==> src/rtl/instr_fetch.sv <==
// Instruction fetch unit: single-outstanding memory requests feeding a small
// circular instruction buffer, with redirect flush and in-flight response drain.
module instr_fetch #(
  parameter logic [31:0] RESET_PC = 32'h0000_0000,
  parameter int unsigned DEPTH    = 2
) (
  input  logic        clock,
  input  logic        reset,
  output logic        imem_req,
  output logic [31:0] imem_addr,
  input  logic        imem_ack,
  input  logic [31:0] imem_data,
  input  logic        redirect,
  input  logic [31:0] redirect_pc,
  output logic        instr_valid,
  output logic [31:0] instruction,
  output logic [31:0] instr_pc,
  input  logic        instr_ready
);

  localparam int unsigned    AW   = $clog2(DEPTH);
  localparam int unsigned    CW   = AW + 1;
  localparam logic [CW-1:0]  FULL = CW'(DEPTH);

  typedef enum logic [1:0] {
    FETCH = 2'd0,
    STALL = 2'd1,
    DRAIN = 2'd2
  } state_e;

  state_e          state_q, state_d;
  logic [31:0]     pc_q, pc_d;
  logic [31:0]     target_q, target_d;
  logic [CW-1:0]   count_q, count_d;
  logic [AW-1:0]   head_q, head_d;
  logic [AW-1:0]   tail_q, tail_d;
  logic [31:0]     buf_data_q [DEPTH];
  logic [31:0]     buf_pc_q   [DEPTH];
  logic [31:0]     redir_pc;
  logic            push, pop;

  assign redir_pc = redirect_pc & ~32'h3;

  // pc_q doubles as the outstanding request address; it only moves on an ack
  // or when no request is in flight, which keeps imem_addr stable.
  assign imem_req    = !reset && (state_q != STALL);
  assign imem_addr   = reset ? RESET_PC : pc_q;
  assign instr_valid = !reset && (count_q != '0);
  assign instruction = instr_valid ? buf_data_q[head_q] : '0;
  assign instr_pc    = instr_valid ? buf_pc_q[head_q]   : '0;

  always_comb begin
    state_d  = state_q;
    pc_d     = pc_q;
    target_d = target_q;
    head_d   = head_q;
    tail_d   = tail_q;
    count_d  = count_q;
    push     = 1'b0;
    pop      = 1'b0;
    if (redirect) begin
      head_d  = '0;
      tail_d  = '0;
      count_d = '0;
      unique case (state_q)
        FETCH: begin
          if (imem_ack) begin
            pc_d = redir_pc;
          end else begin
            target_d = redir_pc;
            state_d  = DRAIN;
          end
        end
        STALL: begin
          pc_d    = redir_pc;
          state_d = FETCH;
        end
        DRAIN: begin
          target_d = redir_pc;
          if (imem_ack) begin
            pc_d    = redir_pc;
            state_d = FETCH;
          end
        end
        default: state_d = FETCH;
      endcase
    end else begin
      pop  = instr_valid && instr_ready;
      push = (state_q == FETCH) && imem_ack;
      if (push) begin
        tail_d = tail_q + AW'(1);
        pc_d   = pc_q + 32'd4;
      end
      if (pop) begin
        head_d = head_q + AW'(1);
      end
      count_d = count_q + CW'(push) - CW'(pop);
      unique case (state_q)
        FETCH, STALL: state_d = (count_d == FULL) ? STALL : FETCH;
        DRAIN: begin
          if (imem_ack) begin
            pc_d    = target_q;
            state_d = FETCH;
          end
        end
        default: state_d = FETCH;
      endcase
    end
  end

  always_ff @(posedge clock) begin
    if (reset) begin
      state_q  <= FETCH;
      pc_q     <= RESET_PC;
      target_q <= RESET_PC;
      count_q  <= '0;
      head_q   <= '0;
      tail_q   <= '0;
    end else begin
      state_q  <= state_d;
      pc_q     <= pc_d;
      target_q <= target_d;
      count_q  <= count_d;
      head_q   <= head_d;
      tail_q   <= tail_d;
    end
  end

  always_ff @(posedge clock) begin
    if (push && !reset) begin
      buf_data_q[tail_q] <= imem_data;
      buf_pc_q[tail_q]   <= pc_q;
    end
  end

endmodule

==> config.mk <==
export PLATFORM = asap7
export DESIGN_NAME = instr_fetch
export DESIGN_NICKNAME = d
export VERILOG_FILES = /design/src/rtl/instr_fetch.sv
export SDC_FILE = /design/constraint.sdc
export NUM_CORES = 1
export LEC_CHECK = 0
export ABC_AREA = 1
export BUFFER_PORTS_ARGS = -buffer_cell BUFx2_ASAP7_75t_R
export CAP_MARGIN = 20
export CORE_MARGIN = 2.5
export CORE_UTILIZATION = 45
export CORNER = TC
export DETAILED_ROUTE_END_ITERATION = 7
export PLACE_DENSITY = 0.67
export REMOVE_ABC_BUFFERS = 1
export SLEW_MARGIN = 20
export SYNTH_ARGS = -nofsm -noshare
export SYNTH_HDL_FRONTEND = slang
export SYNTH_SLANG_ARGS = --single-unit
==> constraint.sdc <==
# times in ps, capacitances in fF
create_clock -name clock -period 590 [get_ports clock]
set_clock_uncertainty 15 [all_clocks]
set_input_delay 0 -clock clock [delete_from_list [all_inputs] [get_ports clock]]
set_output_delay 0 -clock clock [all_outputs]
set_load 5 [all_outputs]
---- After elaboration in Yosys (flattened, before gate mapping) ----
Memory sizes are Yosys's and may differ from the RTL's. A register that Yosys moved wholly into a read port is not among the register bits.
Index checks and enable logic that the tools add are counted.
word-level totals
  register bits after elaboration ......... 70
  bits in writable memories ............... 128
  input bits .............................. 69
  memories kept ........................... 2
cells by class
  $add $sub $neg .......................... 5
  muxes and demuxes ....................... 24
  reduce and logical (&&, ||, !) cells .... 14
  eq/ne operators ......................... 8
memories
  memory      depth  width  read ports  clocked after memory_dff  wr ports  RTL line  text
  buf_data_q  2      32     1           1                         1         37        logic [31:0] buf_data_q [DEPTH];
  buf_pc_q    2      32     1           1                         1         38        logic [31:0] buf_pc_q [DEPTH];
operators with widths
  cell                                                 count
  two-way mux 32 bit                                   9
  one-hot mux 32 bit (2 select lines)                  2
  adder 32 x 3 -> 32 bit, second input constant        1
  two-way mux 1 bit                                    8
  one-hot mux 2 bit (2 select lines)                   2
  two-way mux 2 bit                                    3
  != test 3 bit, second input constant                 2
  OR reduction 2 bit                                   3
  logical AND 1 bit                                    5
  equality test 2 bit, second input constant           2
  nonzero test 2 bit                                   2
  != test 3 x 2 -> 1 bit, second input constant        1
  AND reduction 3 bit                                  1
  adder 1 bit, second input constant                   2
  adder 2 x 1 -> 2 bit                                 1
  equality test 2 x 1 -> 1 bit, second input constant  1
  zero test 2 bit                                      1
  != test 2 x 1 -> 1 bit, second input constant        1
  != test 2 bit, second input constant                 1
  AND reduction 2 bit                                  1
  subtractor 2 x 1 -> 2 bit                            1
  zero test 1 bit                                      1

---- Logic depth before layout (Yosys ltp) ----
Gate-level depths: netlist (run 1).
  word-level depth ........................ 8
  depth in mapped cells ................... 10
  depth with buffers taken out ............ 9

---- Worst setup path before layout (run 1) ----
Ideal clock, no wire load.
  path kind ............................... register to register
  start point ............................. register state_q[0]
  end point ............................... register target_q[15]
  arrival ................................. 259.2 ps
  data required time ...................... 554.1 ps
  stages on the path, launching flop included .. 8
  slack ................................... 294.9 ps
  path buffers ............................ 3
  cell sequence ........................... DFFHQNx1 NAND3x1 BUFx4f AND3x1 INVx1 BUFx3 BUFx3 AOI21x1
between the ends
  word-level cells in the longest chain between the ends .. 3
  elaborated cells between the ends (all ways) .. 6
  those cells by class .................... eq/ne: 2; mux: 1; reduce/logical: 3
ends and longest elaborated chain
  item                                                                  RTL line  text
  start, declared                                                       31        state_e state_q, state_d;
  start signal, assigned                                                120       state_q <= state_d;
  equality test 2 bit or zero test 2 bit (tied branches)                65        unique case (state_q)
  nonzero test 2 bit (no source line) or != test 2 bit (tied branches)  --
  AND reduction 3 bit (no source line)                                  --
  end signal, assigned                                                  122       target_q <= target_d;
  end, declared                                                         33        logic [31:0] target_q, target_d;
Several ways; a longest one is shown, not always the timed one.
A chain may end at the register's enable or synchronous reset.

---- Worst setup path in the final report (run 1) ----
  start point ............................. register state_q[0]
  end point ............................... register target_q[10]
The elaborated chain is that of the path after synthesis.

==> metrics.txt, run 1 <==
critical path's largest stage delay 85 ps; TritonCTS clock tree built; CP cell instances NAND3x1, AND3x1, BUFx3, INVx2, NAND2x1, OA211x2, BUFx2; dpl hpwl 2.48 mm; Diodes inserted 0; PwrDens 5770 nW/µm²; Detailed Route WL 3.91 mm; Final setup violation count 0; Area contributors post-synth DFFHQNx1, NOR2x1, NAND2x1; die width 23.5 µm; M3 Routed Length 1.89 mm; drt pass-1 iters 4; min-delay src redirect_pc[29]; worst r2r src state_q[0]; crit start category flop; clock latency on the worst-skew pair 88 ps; Seq/Total Area, Yosys 0.361; Die H 23.5 µm; total grt overflow 0; WS Path Type flop to flop; Final period util 0.751; number of max-cap violations 0; sequential power share 0.460; share of the synthesized area in the top cell type 0.361; post-synth top area cell DFFHQNx1; hold_buf cts 314; worst r2r dst target_q[10]; hold slack 2.84 ps; syn_area_per_cell 0.118 µm²; Hold Path Class input port to flop; RSZ-0062 raised after global routing false; count leader, synth NOR2x1; max-slew violations 0; count of final hold-check violations 0; fmax 2260 MHz; crit path buf inv count 3; Core Area 333 µm²; Final nets 1868; synthesis-stage register bit count 191; CTS Root Cell BUFx4; Ys Warns 1; signal arrival time at the worst endpoint 502 ps; Post-Syn Instances 1304; wire length per cell 2.01 µm; via count 12500; Gate power share 0.265; setup repair bufs after CTS 0; H-tree levels 4; fin crit period 443 ps; GRT Util Overall 0.0832; # IOs 167; Int Pwr 0.000809 W; clock sink count 191; Synth async-reset ratio 0; share of layout cells above drive strength 1 0.442; total die area 552 µm²; Detail Route Antenna Nets 0; worst hold endpoint pc_q[29]; Placed Area 164 µm²; largest net degree at the start of global routing 75; Rel. slew slack 0.340; Post-CTS Resized 0; clock network fraction of design power 0.275; maximum VDD drop 2.12 mV; Area growth, synth to finish 28.5%; Via density 6.43; Final Cell Area 198 µm²; DR DRC count 0; critical path endpoint category flop; Clock transition at path regs 19 ps; Routed M4 length 332 µm; vias in the first global route 11500; Top delay family on crit path simple AND/OR/NAND/NOR gates; outcome finished clean; Top FF cell, synth DFFHQNx1; Psw 0.000334 W; Initial DRC Count 157; critical path's slowest cell INVx2; Placement Rows 67; Clock Tree Buf Depth 2; Req. time, crit path 649 ps; Leakage 173 nW; switching part of the total 0.292; final core occ 0.595; WHS Path Cells 8; WL M2 1.57 mm; Port Buf Inserts 160; worst-margin pin slew 211 ps; Cell variety after synth 35; first-pass GRT wire length 5.98 mm; Initial Util 0.463; most frequent cells after synthesis NOR2x1, DFFHQNx1, INVx1, NAND2x1, OA21x2; routability cong. 0.557; worst-path fanout max 41; R2R setup slack 147 ps; CTS buffer count 17; reg2reg path depth 7; Mapped Area 154 µm²
area by class of cell:
type	instances	area, µm²
multi-input cells	843	83.0
tie cells	4	0.175
clock buffers	23	4.52
inverters	171	7.55
well taps	134	3.91
clock inverters	9	1.04
flip-flops and latches	191	55.7
repair buffers	571	42.2
fillers	1792	135
routing by layer:
layer	part of all wire	global-route usage	vias to the layer above
M1	-	-	5099
M2	0.40	0.190	6688
M3	0.48	0.168	627
M4	0.085	0.0247	99
M5	0.028	0.0203	0
M6	0	0	0
M7	0	0	-
worst min-delay path, stage by stage:
cell and delay, ps:
BUFx2 15, BUFx2 18, BUFx2 18, BUFx2 17, INVx1 7, BUFx2 17, AO21x1 19, OAI21x1 9
power groups by stage:
stage / Clock [W] / Combinational (W) / Sequential [W]
5_1_grt: 0.000330 / 0.000317 / 0.000529
3_5_place_dp: 0 / 0.000244 / 0.000539
3_3_place_gp: 0 / 0.000242 / 0.000539
4_1_cts: 0.000318 / 0.000291 / 0.000526
6_report: 0.000314 / 0.000303 / 0.000526
2_1_floorplan: 0 / 0.000207 / 0.000535
how the worst max path moves through the flow:
stage / cells after the start / start / to / slack [ps]
after floorplan: 5 / flop / instr_pc[10] / -135
after global routing: 7 / state_q[0] / target_q[11] / 136
after global placement: 6 / state_q[0] / target_q[11] / 177
after detailed placement: 6 / state_q[0] / target_q[11] / 174
after CTS: 7 / state_q[0] / target_q[11] / 155
final: 7 / state_q[0] / target_q[10] / 147
placed cells by master, fill, tap and decap left out, drive strengths merged, types with 5 or more instances in the layout:
master	instances
NOR2	205
AND3	18
INV	179
XOR2	18
AOI21	40
OR3	6
NAND3	12
DFFHQN	191
AO21	110
OA21	126
AND2	23
AO22	6
OAI21	69
BUF	594
NAND2	173
NOR3	5
OA211	20
registers in the layout, indices dropped and copies added (netlist names), named ones only:
signal      flops
state_q         2
count_q         2
pc_q           30
buf_data_q     64
buf_pc_q       60
target_q       30
tail_q          1
head_q          1
stage by stage:
step	cells	setup WS (ps)	power, W	setup TNS, ps
global route	1946	136	0.00118	0
finish	1946	147	0.00114	0
CTS	1863	155	0.00114	0
floorplan	1209	-135	0.000742	-17231
global placement	1517	177	0.000781	0
detailed placement	1517	174	0.000783	0
logic make-up (layout without fill, tap and decap cells):
kind of cell | count (synthesis) | after routing | synth area share
simple gates | 449 | 449 | 0.266
compound gates | 376 | 376 | 0.253
buf+inv | 269 | 774 | 0.0997
flops | 191 | 191 | 0.361
xor+xnor | 18 | 18 | 0.0190
other cells | 1 | 4 | 0.000284
Note: power is estimated with default switching activity, not from simulation.
==> inputs of run 2 (changes only) <==
--- a/config.mk
+++ b/config.mk
@@ -12,7 +12,7 @@
 export CORE_UTILIZATION = 45
 export CORNER = TC
 export DETAILED_ROUTE_END_ITERATION = 7
-export PLACE_DENSITY = 0.67
+export PLACE_DENSITY = 0.69
 export REMOVE_ABC_BUFFERS = 1
 export SLEW_MARGIN = 20
 export SYNTH_ARGS = -nofsm -noshare
==> constraint.sdc (replaced) <==
# times in ps, capacitances in fF
create_clock -name clock -period 370 [get_ports clock]
set_clock_uncertainty 15 [all_clocks]
set_input_delay 0 -clock clock [delete_from_list [all_inputs] [get_ports clock]]
set_output_delay 0 -clock clock [all_outputs]
set_load 5 [all_outputs]
==> run 2 against run 1 <==
  * Clock-buffer cell count unchanged
  * Non-clock buffer count rose by 24
  * Cell area grew 2.1%
  * Global-route usage is 0.096 points lower
  * Via count is essentially flat
  * Largest cell class unchanged
==> metrics.txt, run 2 (same netlist as run 1, synthesis figures left out) <==
via count 12500; maximum VDD drop 3.88 mV; fin crit period 370 ps; R2R setup slack 0.2 ps; die width 23.5 µm; Detail Route Antenna Nets 0; outcome finished clean; worst r2r src state_q[1]; count of final hold-check violations 0; commonest cells after routing, fill and taps aside BUFx2, NOR2x1, DFFHQNx1, INVx1, NAND2x1; Final period util 0.999; Diodes inserted 0; total die area 552 µm²; TritonCTS clock tree built; Area growth, synth to finish 31.2%; setup TNS 0 ps; Initial Util 0.463; M4 Resource Use GR 0.0300; WHS Path Cells 6; max reg flops 64; Core Area 333 µm²; DR DRC count 0; number of max-cap violations 0; Tot Pwr 0.00187 W; Clock transition at path regs 19 ps; worst-margin pin slew 189 ps; Detailed Route WL 3.89 mm; largest net degree at the start of global routing 81; WS Path Type flop to flop; routability cong. 0.559; Via density 6.35; H-tree levels 4; RSZ-0062 raised after global routing true; Psw 0.000545 W; M2 global-route usage 0.183; clock network fraction of design power 0.288; drt pass-1 iters 4; Rel. slew slack 0.408; Clock Tree Buf Depth 2; Top reg by flops buf_data_q; biggest regs buf_data_q (64), buf_pc_q (60); worst r2r dst buf_data_q[1][5]; clock sink count 191; Placement Rows 67; GR peak layer M2; Req. time, crit path 429 ps; commonest non-fill, non-tap cell in the layout BUFx2; Hold Path Class input port to flop; Die H 23.5 µm; switching part of the total 0.292; max-slew violations 0; dpl hpwl 2.54 mm; Int Pwr 0.00132 W; # IOs 167; reg2reg path depth 6; Gate power share 0.263; PwrDens 9230 nW/µm²; critical path endpoint category flop; Final nets 1892; signal arrival time at the worst endpoint 429 ps; clock latency on the worst-skew pair 88 ps; worst hold endpoint pc_q[14]; final core occ 0.607; crit start category flop; GRT Util Overall 0.0822; CTS buffer count 17; first-pass GRT wire length 5.92 mm; GR Util M3 0.167; worst-path fanout max 80; Initial DRC Count 209; Port Buf Inserts 160; CTS Root Cell BUFx4; total grt overflow 0; sequential power share 0.449; share of layout cells above drive strength 1 0.452; vias in the first global route 11500; Final setup violation count 0; wire length per cell 1.98 µm; min-delay src reset; Leakage 181 nW; fmax 2700 MHz
## run 2: power by group through the flow
stage | clock, W | combinational (W) | sequential [W]
2_1_floorplan | 0 | 0.000330 | 0.000853
3_3_place_gp | 0 | 0.000393 | 0.000857
3_5_place_dp | 0 | 0.000396 | 0.000858
4_1_cts | 0.000542 | 0.000472 | 0.000837
5_1_grt | 0.000558 | 0.000517 | 0.000842
6_report | 0.000537 | 0.000492 | 0.000837
## run 2: per-stage QoR
stage               instance area, µm²  hold slack [ps]  cells  setup WS [ps]
floorplan                          146            -10.0   1209           -355
global placement                   166             13.9   1535           39.7
detailed placement                 166             14.0   1535           38.6
CTS                                195            -69.5   1882           7.13
global route                       202            0.217   1970          -3.03
finish                             202             3.02   1970          0.213
## run 2: worst max-delay path, cell delays in order (launching register included)
cell      delay (ps)
DFFHQNx2          70
NAND3x2           29
OR4x1             58
BUFx24            37
NAND2x2           40
OA21x2            27
BUFx3             18
## run 2: layer usage
layer	vias to the layer above	wire, µm
M7	-	0
M6	0	0
M5	2	91
M4	100	413
M3	645	1890
M2	6616	1500
M1	5145	-
## run 2: final cells by class
| class | instances | area [µm²] |
|---|---|---|
| tie | 4 | 0.175 |
| clock inverter | 9 | 1.62 |
| tap | 134 | 3.91 |
| fill | 1825 | 131 |
| sequential | 191 | 55.7 |
| clock buffer | 23 | 4.84 |
| multi-input combinational | 843 | 83.2 |
| timing repair buffer | 595 | 45.1 |
| inverter | 171 | 7.58 |
## run 2: how the worst max path moves through the flow
| stage | start | endpoint | depth (start not counted) |
|---|---|---|---|
| 3_3_place_gp | state_q[1] | state_q[0] | 7 |
| 2_1_floorplan | flop | instr_pc[10] | 5 |
| 3_5_place_dp | state_q[1] | state_q[0] | 7 |
| 6_report | state_q[1] | buf_data_q[1][5] | 6 |
| 4_1_cts | flop | instr_pc[8] | 7 |
| 5_1_grt | flop | instr_pc[8] | 7 |
## run 2: timing repair
action,4_1_cts,5_1_grt
resized for setup,1,8
endpoints found under the setup margin,28,82
setup buffers,0,2
pin swaps,0,3
gates cloned,0,0
endpoints found under the hold margin,131,53
hold buffers,315,87
==> inputs of run 3 (changes only) <==
--- a/config.mk
+++ b/config.mk
@@ -13,7 +13,6 @@
 export CORNER = TC
 export DETAILED_ROUTE_END_ITERATION = 7
 export PLACE_DENSITY = 0.69
-export REMOVE_ABC_BUFFERS = 1
 export SLEW_MARGIN = 20
 export SYNTH_ARGS = -nofsm -noshare
 export SYNTH_HDL_FRONTEND = slang
==> run 3 against run 2 <==
  * Cell count is 0.56% higher
  * Register-to-register slack better by 25 ps
  * Maximum frequency is 6.7% higher
  * Clock power is 9.3% higher
  * Sequential share of layout area is 0.055 points lower
  * Power is 2.9% higher
  * Worst hold slack better by 2.3 ps
  * Critical path depth stayed put
  * Cell area is 0.17% higher
  * Non-clock buffer count is 11 higher
  * First-iteration DRC count is 0.96% lower
  * Combinational power hardly changed
  * Largest power group unchanged
==> metrics.txt, run 3 (same netlist as run 1, synthesis figures left out) <==
first-pass GRT wire length 5.95 mm; total grt overflow 0; Req. time, crit path 355 ps; Diodes inserted 0; outcome finished clean; dpl hpwl 2.60 mm; final core occ 0.608; RSZ-0062 raised after global routing false; Top reg by flops buf_data_q; Rel. slew slack 0.496; Hold Path Class input port to flop; commonest non-fill, non-tap cell in the layout BUFx2; CTS Root Cell BUFx4; PwrDens 9480 nW/µm²; crit start category flop; TritonCTS clock tree built; fin crit period 347 ps; Area growth, synth to finish 31.4%; Final setup violation count 0; routability cong. 0.582; Leakage 181 nW; Core Area 333 µm²; Detailed Route WL 3.95 mm; setup TNS 0 ps; WS Path Type flop to output pin; worst-path fanout max 63; area of the multi-input gates 83.0 µm²; drt pass-1 iters 4; Placed Instances 1543; Placement Rows 67; H-tree levels 4; hold slack 5.33 ps; number of max-cap violations 0; Die H 23.5 µm; commonest cells after routing, fill and taps aside BUFx2, NOR2x1, DFFHQNx1, INVx1, NAND2x1; DR DRC count 0; via count 12800; clock sink count 191; critical path endpoint category output pin; M3 Routed Length 1.84 mm; Initial Util 0.463; Seq. cell area 55.7 µm²; maximum VDD drop 3.92 mV; final std cells w/o fill 1981; largest net degree at the start of global routing 64; share of layout cells above drive strength 1 0.453; max-slew violations 0; wire length per cell 1.99 µm; Clock Tree Buf Depth 2; biggest regs buf_data_q (64), buf_pc_q (60); worst-margin pin slew 161 ps; signal arrival time at the worst endpoint 332 ps; vias in the first global route 11500; GRT Util Overall 0.0817; WL M2 1.56 mm; Initial DRC Count 207; fmax 2890 MHz; Port Buf Inserts 160; die width 23.5 µm; Via density 6.46; CTS buffer count 17; total die area 552 µm²; max reg flops 64; Routed M4 length 442 µm; Clock transition at path regs 20 ps; Final period util 0.937; Final nets 1903; count of final hold-check violations 0; # fillers 1685; # IOs 167; clock latency on the worst-skew pair 89 ps; Detail Route Antenna Nets 0; setup repair bufs after CTS 0
-- run 3: cell count changes in the layout (fill, tap and decap cells not counted), moves of 2 or more --
cell / previous run / this run
BUFx2: 562 / 568
BUFx3: 25 / 29
BUFx6f: 5 / 8
INVx6: 4 / 2
-- run 3: metrics by stage --
| stage | instance area (µm²) | setup slack (ps) | power (W) |
|---|---|---|---|
| CTS | 196 | 5.11 | 0.00190 |
| floorplan | 154 | 74.9 | 0.00119 |
| finish | 203 | 23.5 | 0.00192 |
| global route | 203 | 4.84 | 0.00197 |
| detailed placement | 166 | 44.9 | 0.00125 |
| global placement | 166 | 49.5 | 0.00125 |
-- run 3: worst max-delay path, cell delays in order, from the launching register on --
cell      delay (ps)
DFFHQNx1          57
INVx1             19
OA21x2            33
BUFx12f           39
OAI21x1           26
INVx1             13
BUFx2             28
-- run 3: final cells by class --
cell class              count  area share
tie cells                   4    0.000864
repair buffers            606       0.224
inverters                 171      0.0371
clock inverters             5     0.00360
flip-flops and latches    191       0.275
multi-input cells         843       0.410
clock buffers              27      0.0296
well taps                 134      0.0193
-- run 3: final timing paths --
check,depth (start not counted),from,slack [ps],end
worst min-delay path,8,redirect_pc[13],5,pc_q[13]
worst min register to register,1,target_q[30],47,target_q[30]
worst max register to register,10,state_q[1],25,pc_q[31]
worst max-delay path,6,count_q[0],23,instruction[11]
-- run 3: timing repair --
item | CTS | global route
hold buffers | 319 | 87
endpoints found under the hold margin | 131 | 47
resized for setup | 3 | 4
endpoints found under the setup margin | 40 | 24
-- run 3: metal layers --
layer	up-vias	GRT usage	share of wire
M1	5169	-	-
M2	6822	0.188	0.39
M3	718	0.158	0.47
M4	98	0.0330	0.11
M5	0	0.0184	0.027
M6	0	0	0
M7	-	0	0
-- run 3: power breakdown --
group | internal [W] | switching, W
Combinational | 0.000275 | 0.000220
Clock | 0.000349 | 0.000239
Sequential | 0.000758 | 0.0000792
Total | 0.00138 | 0.000538
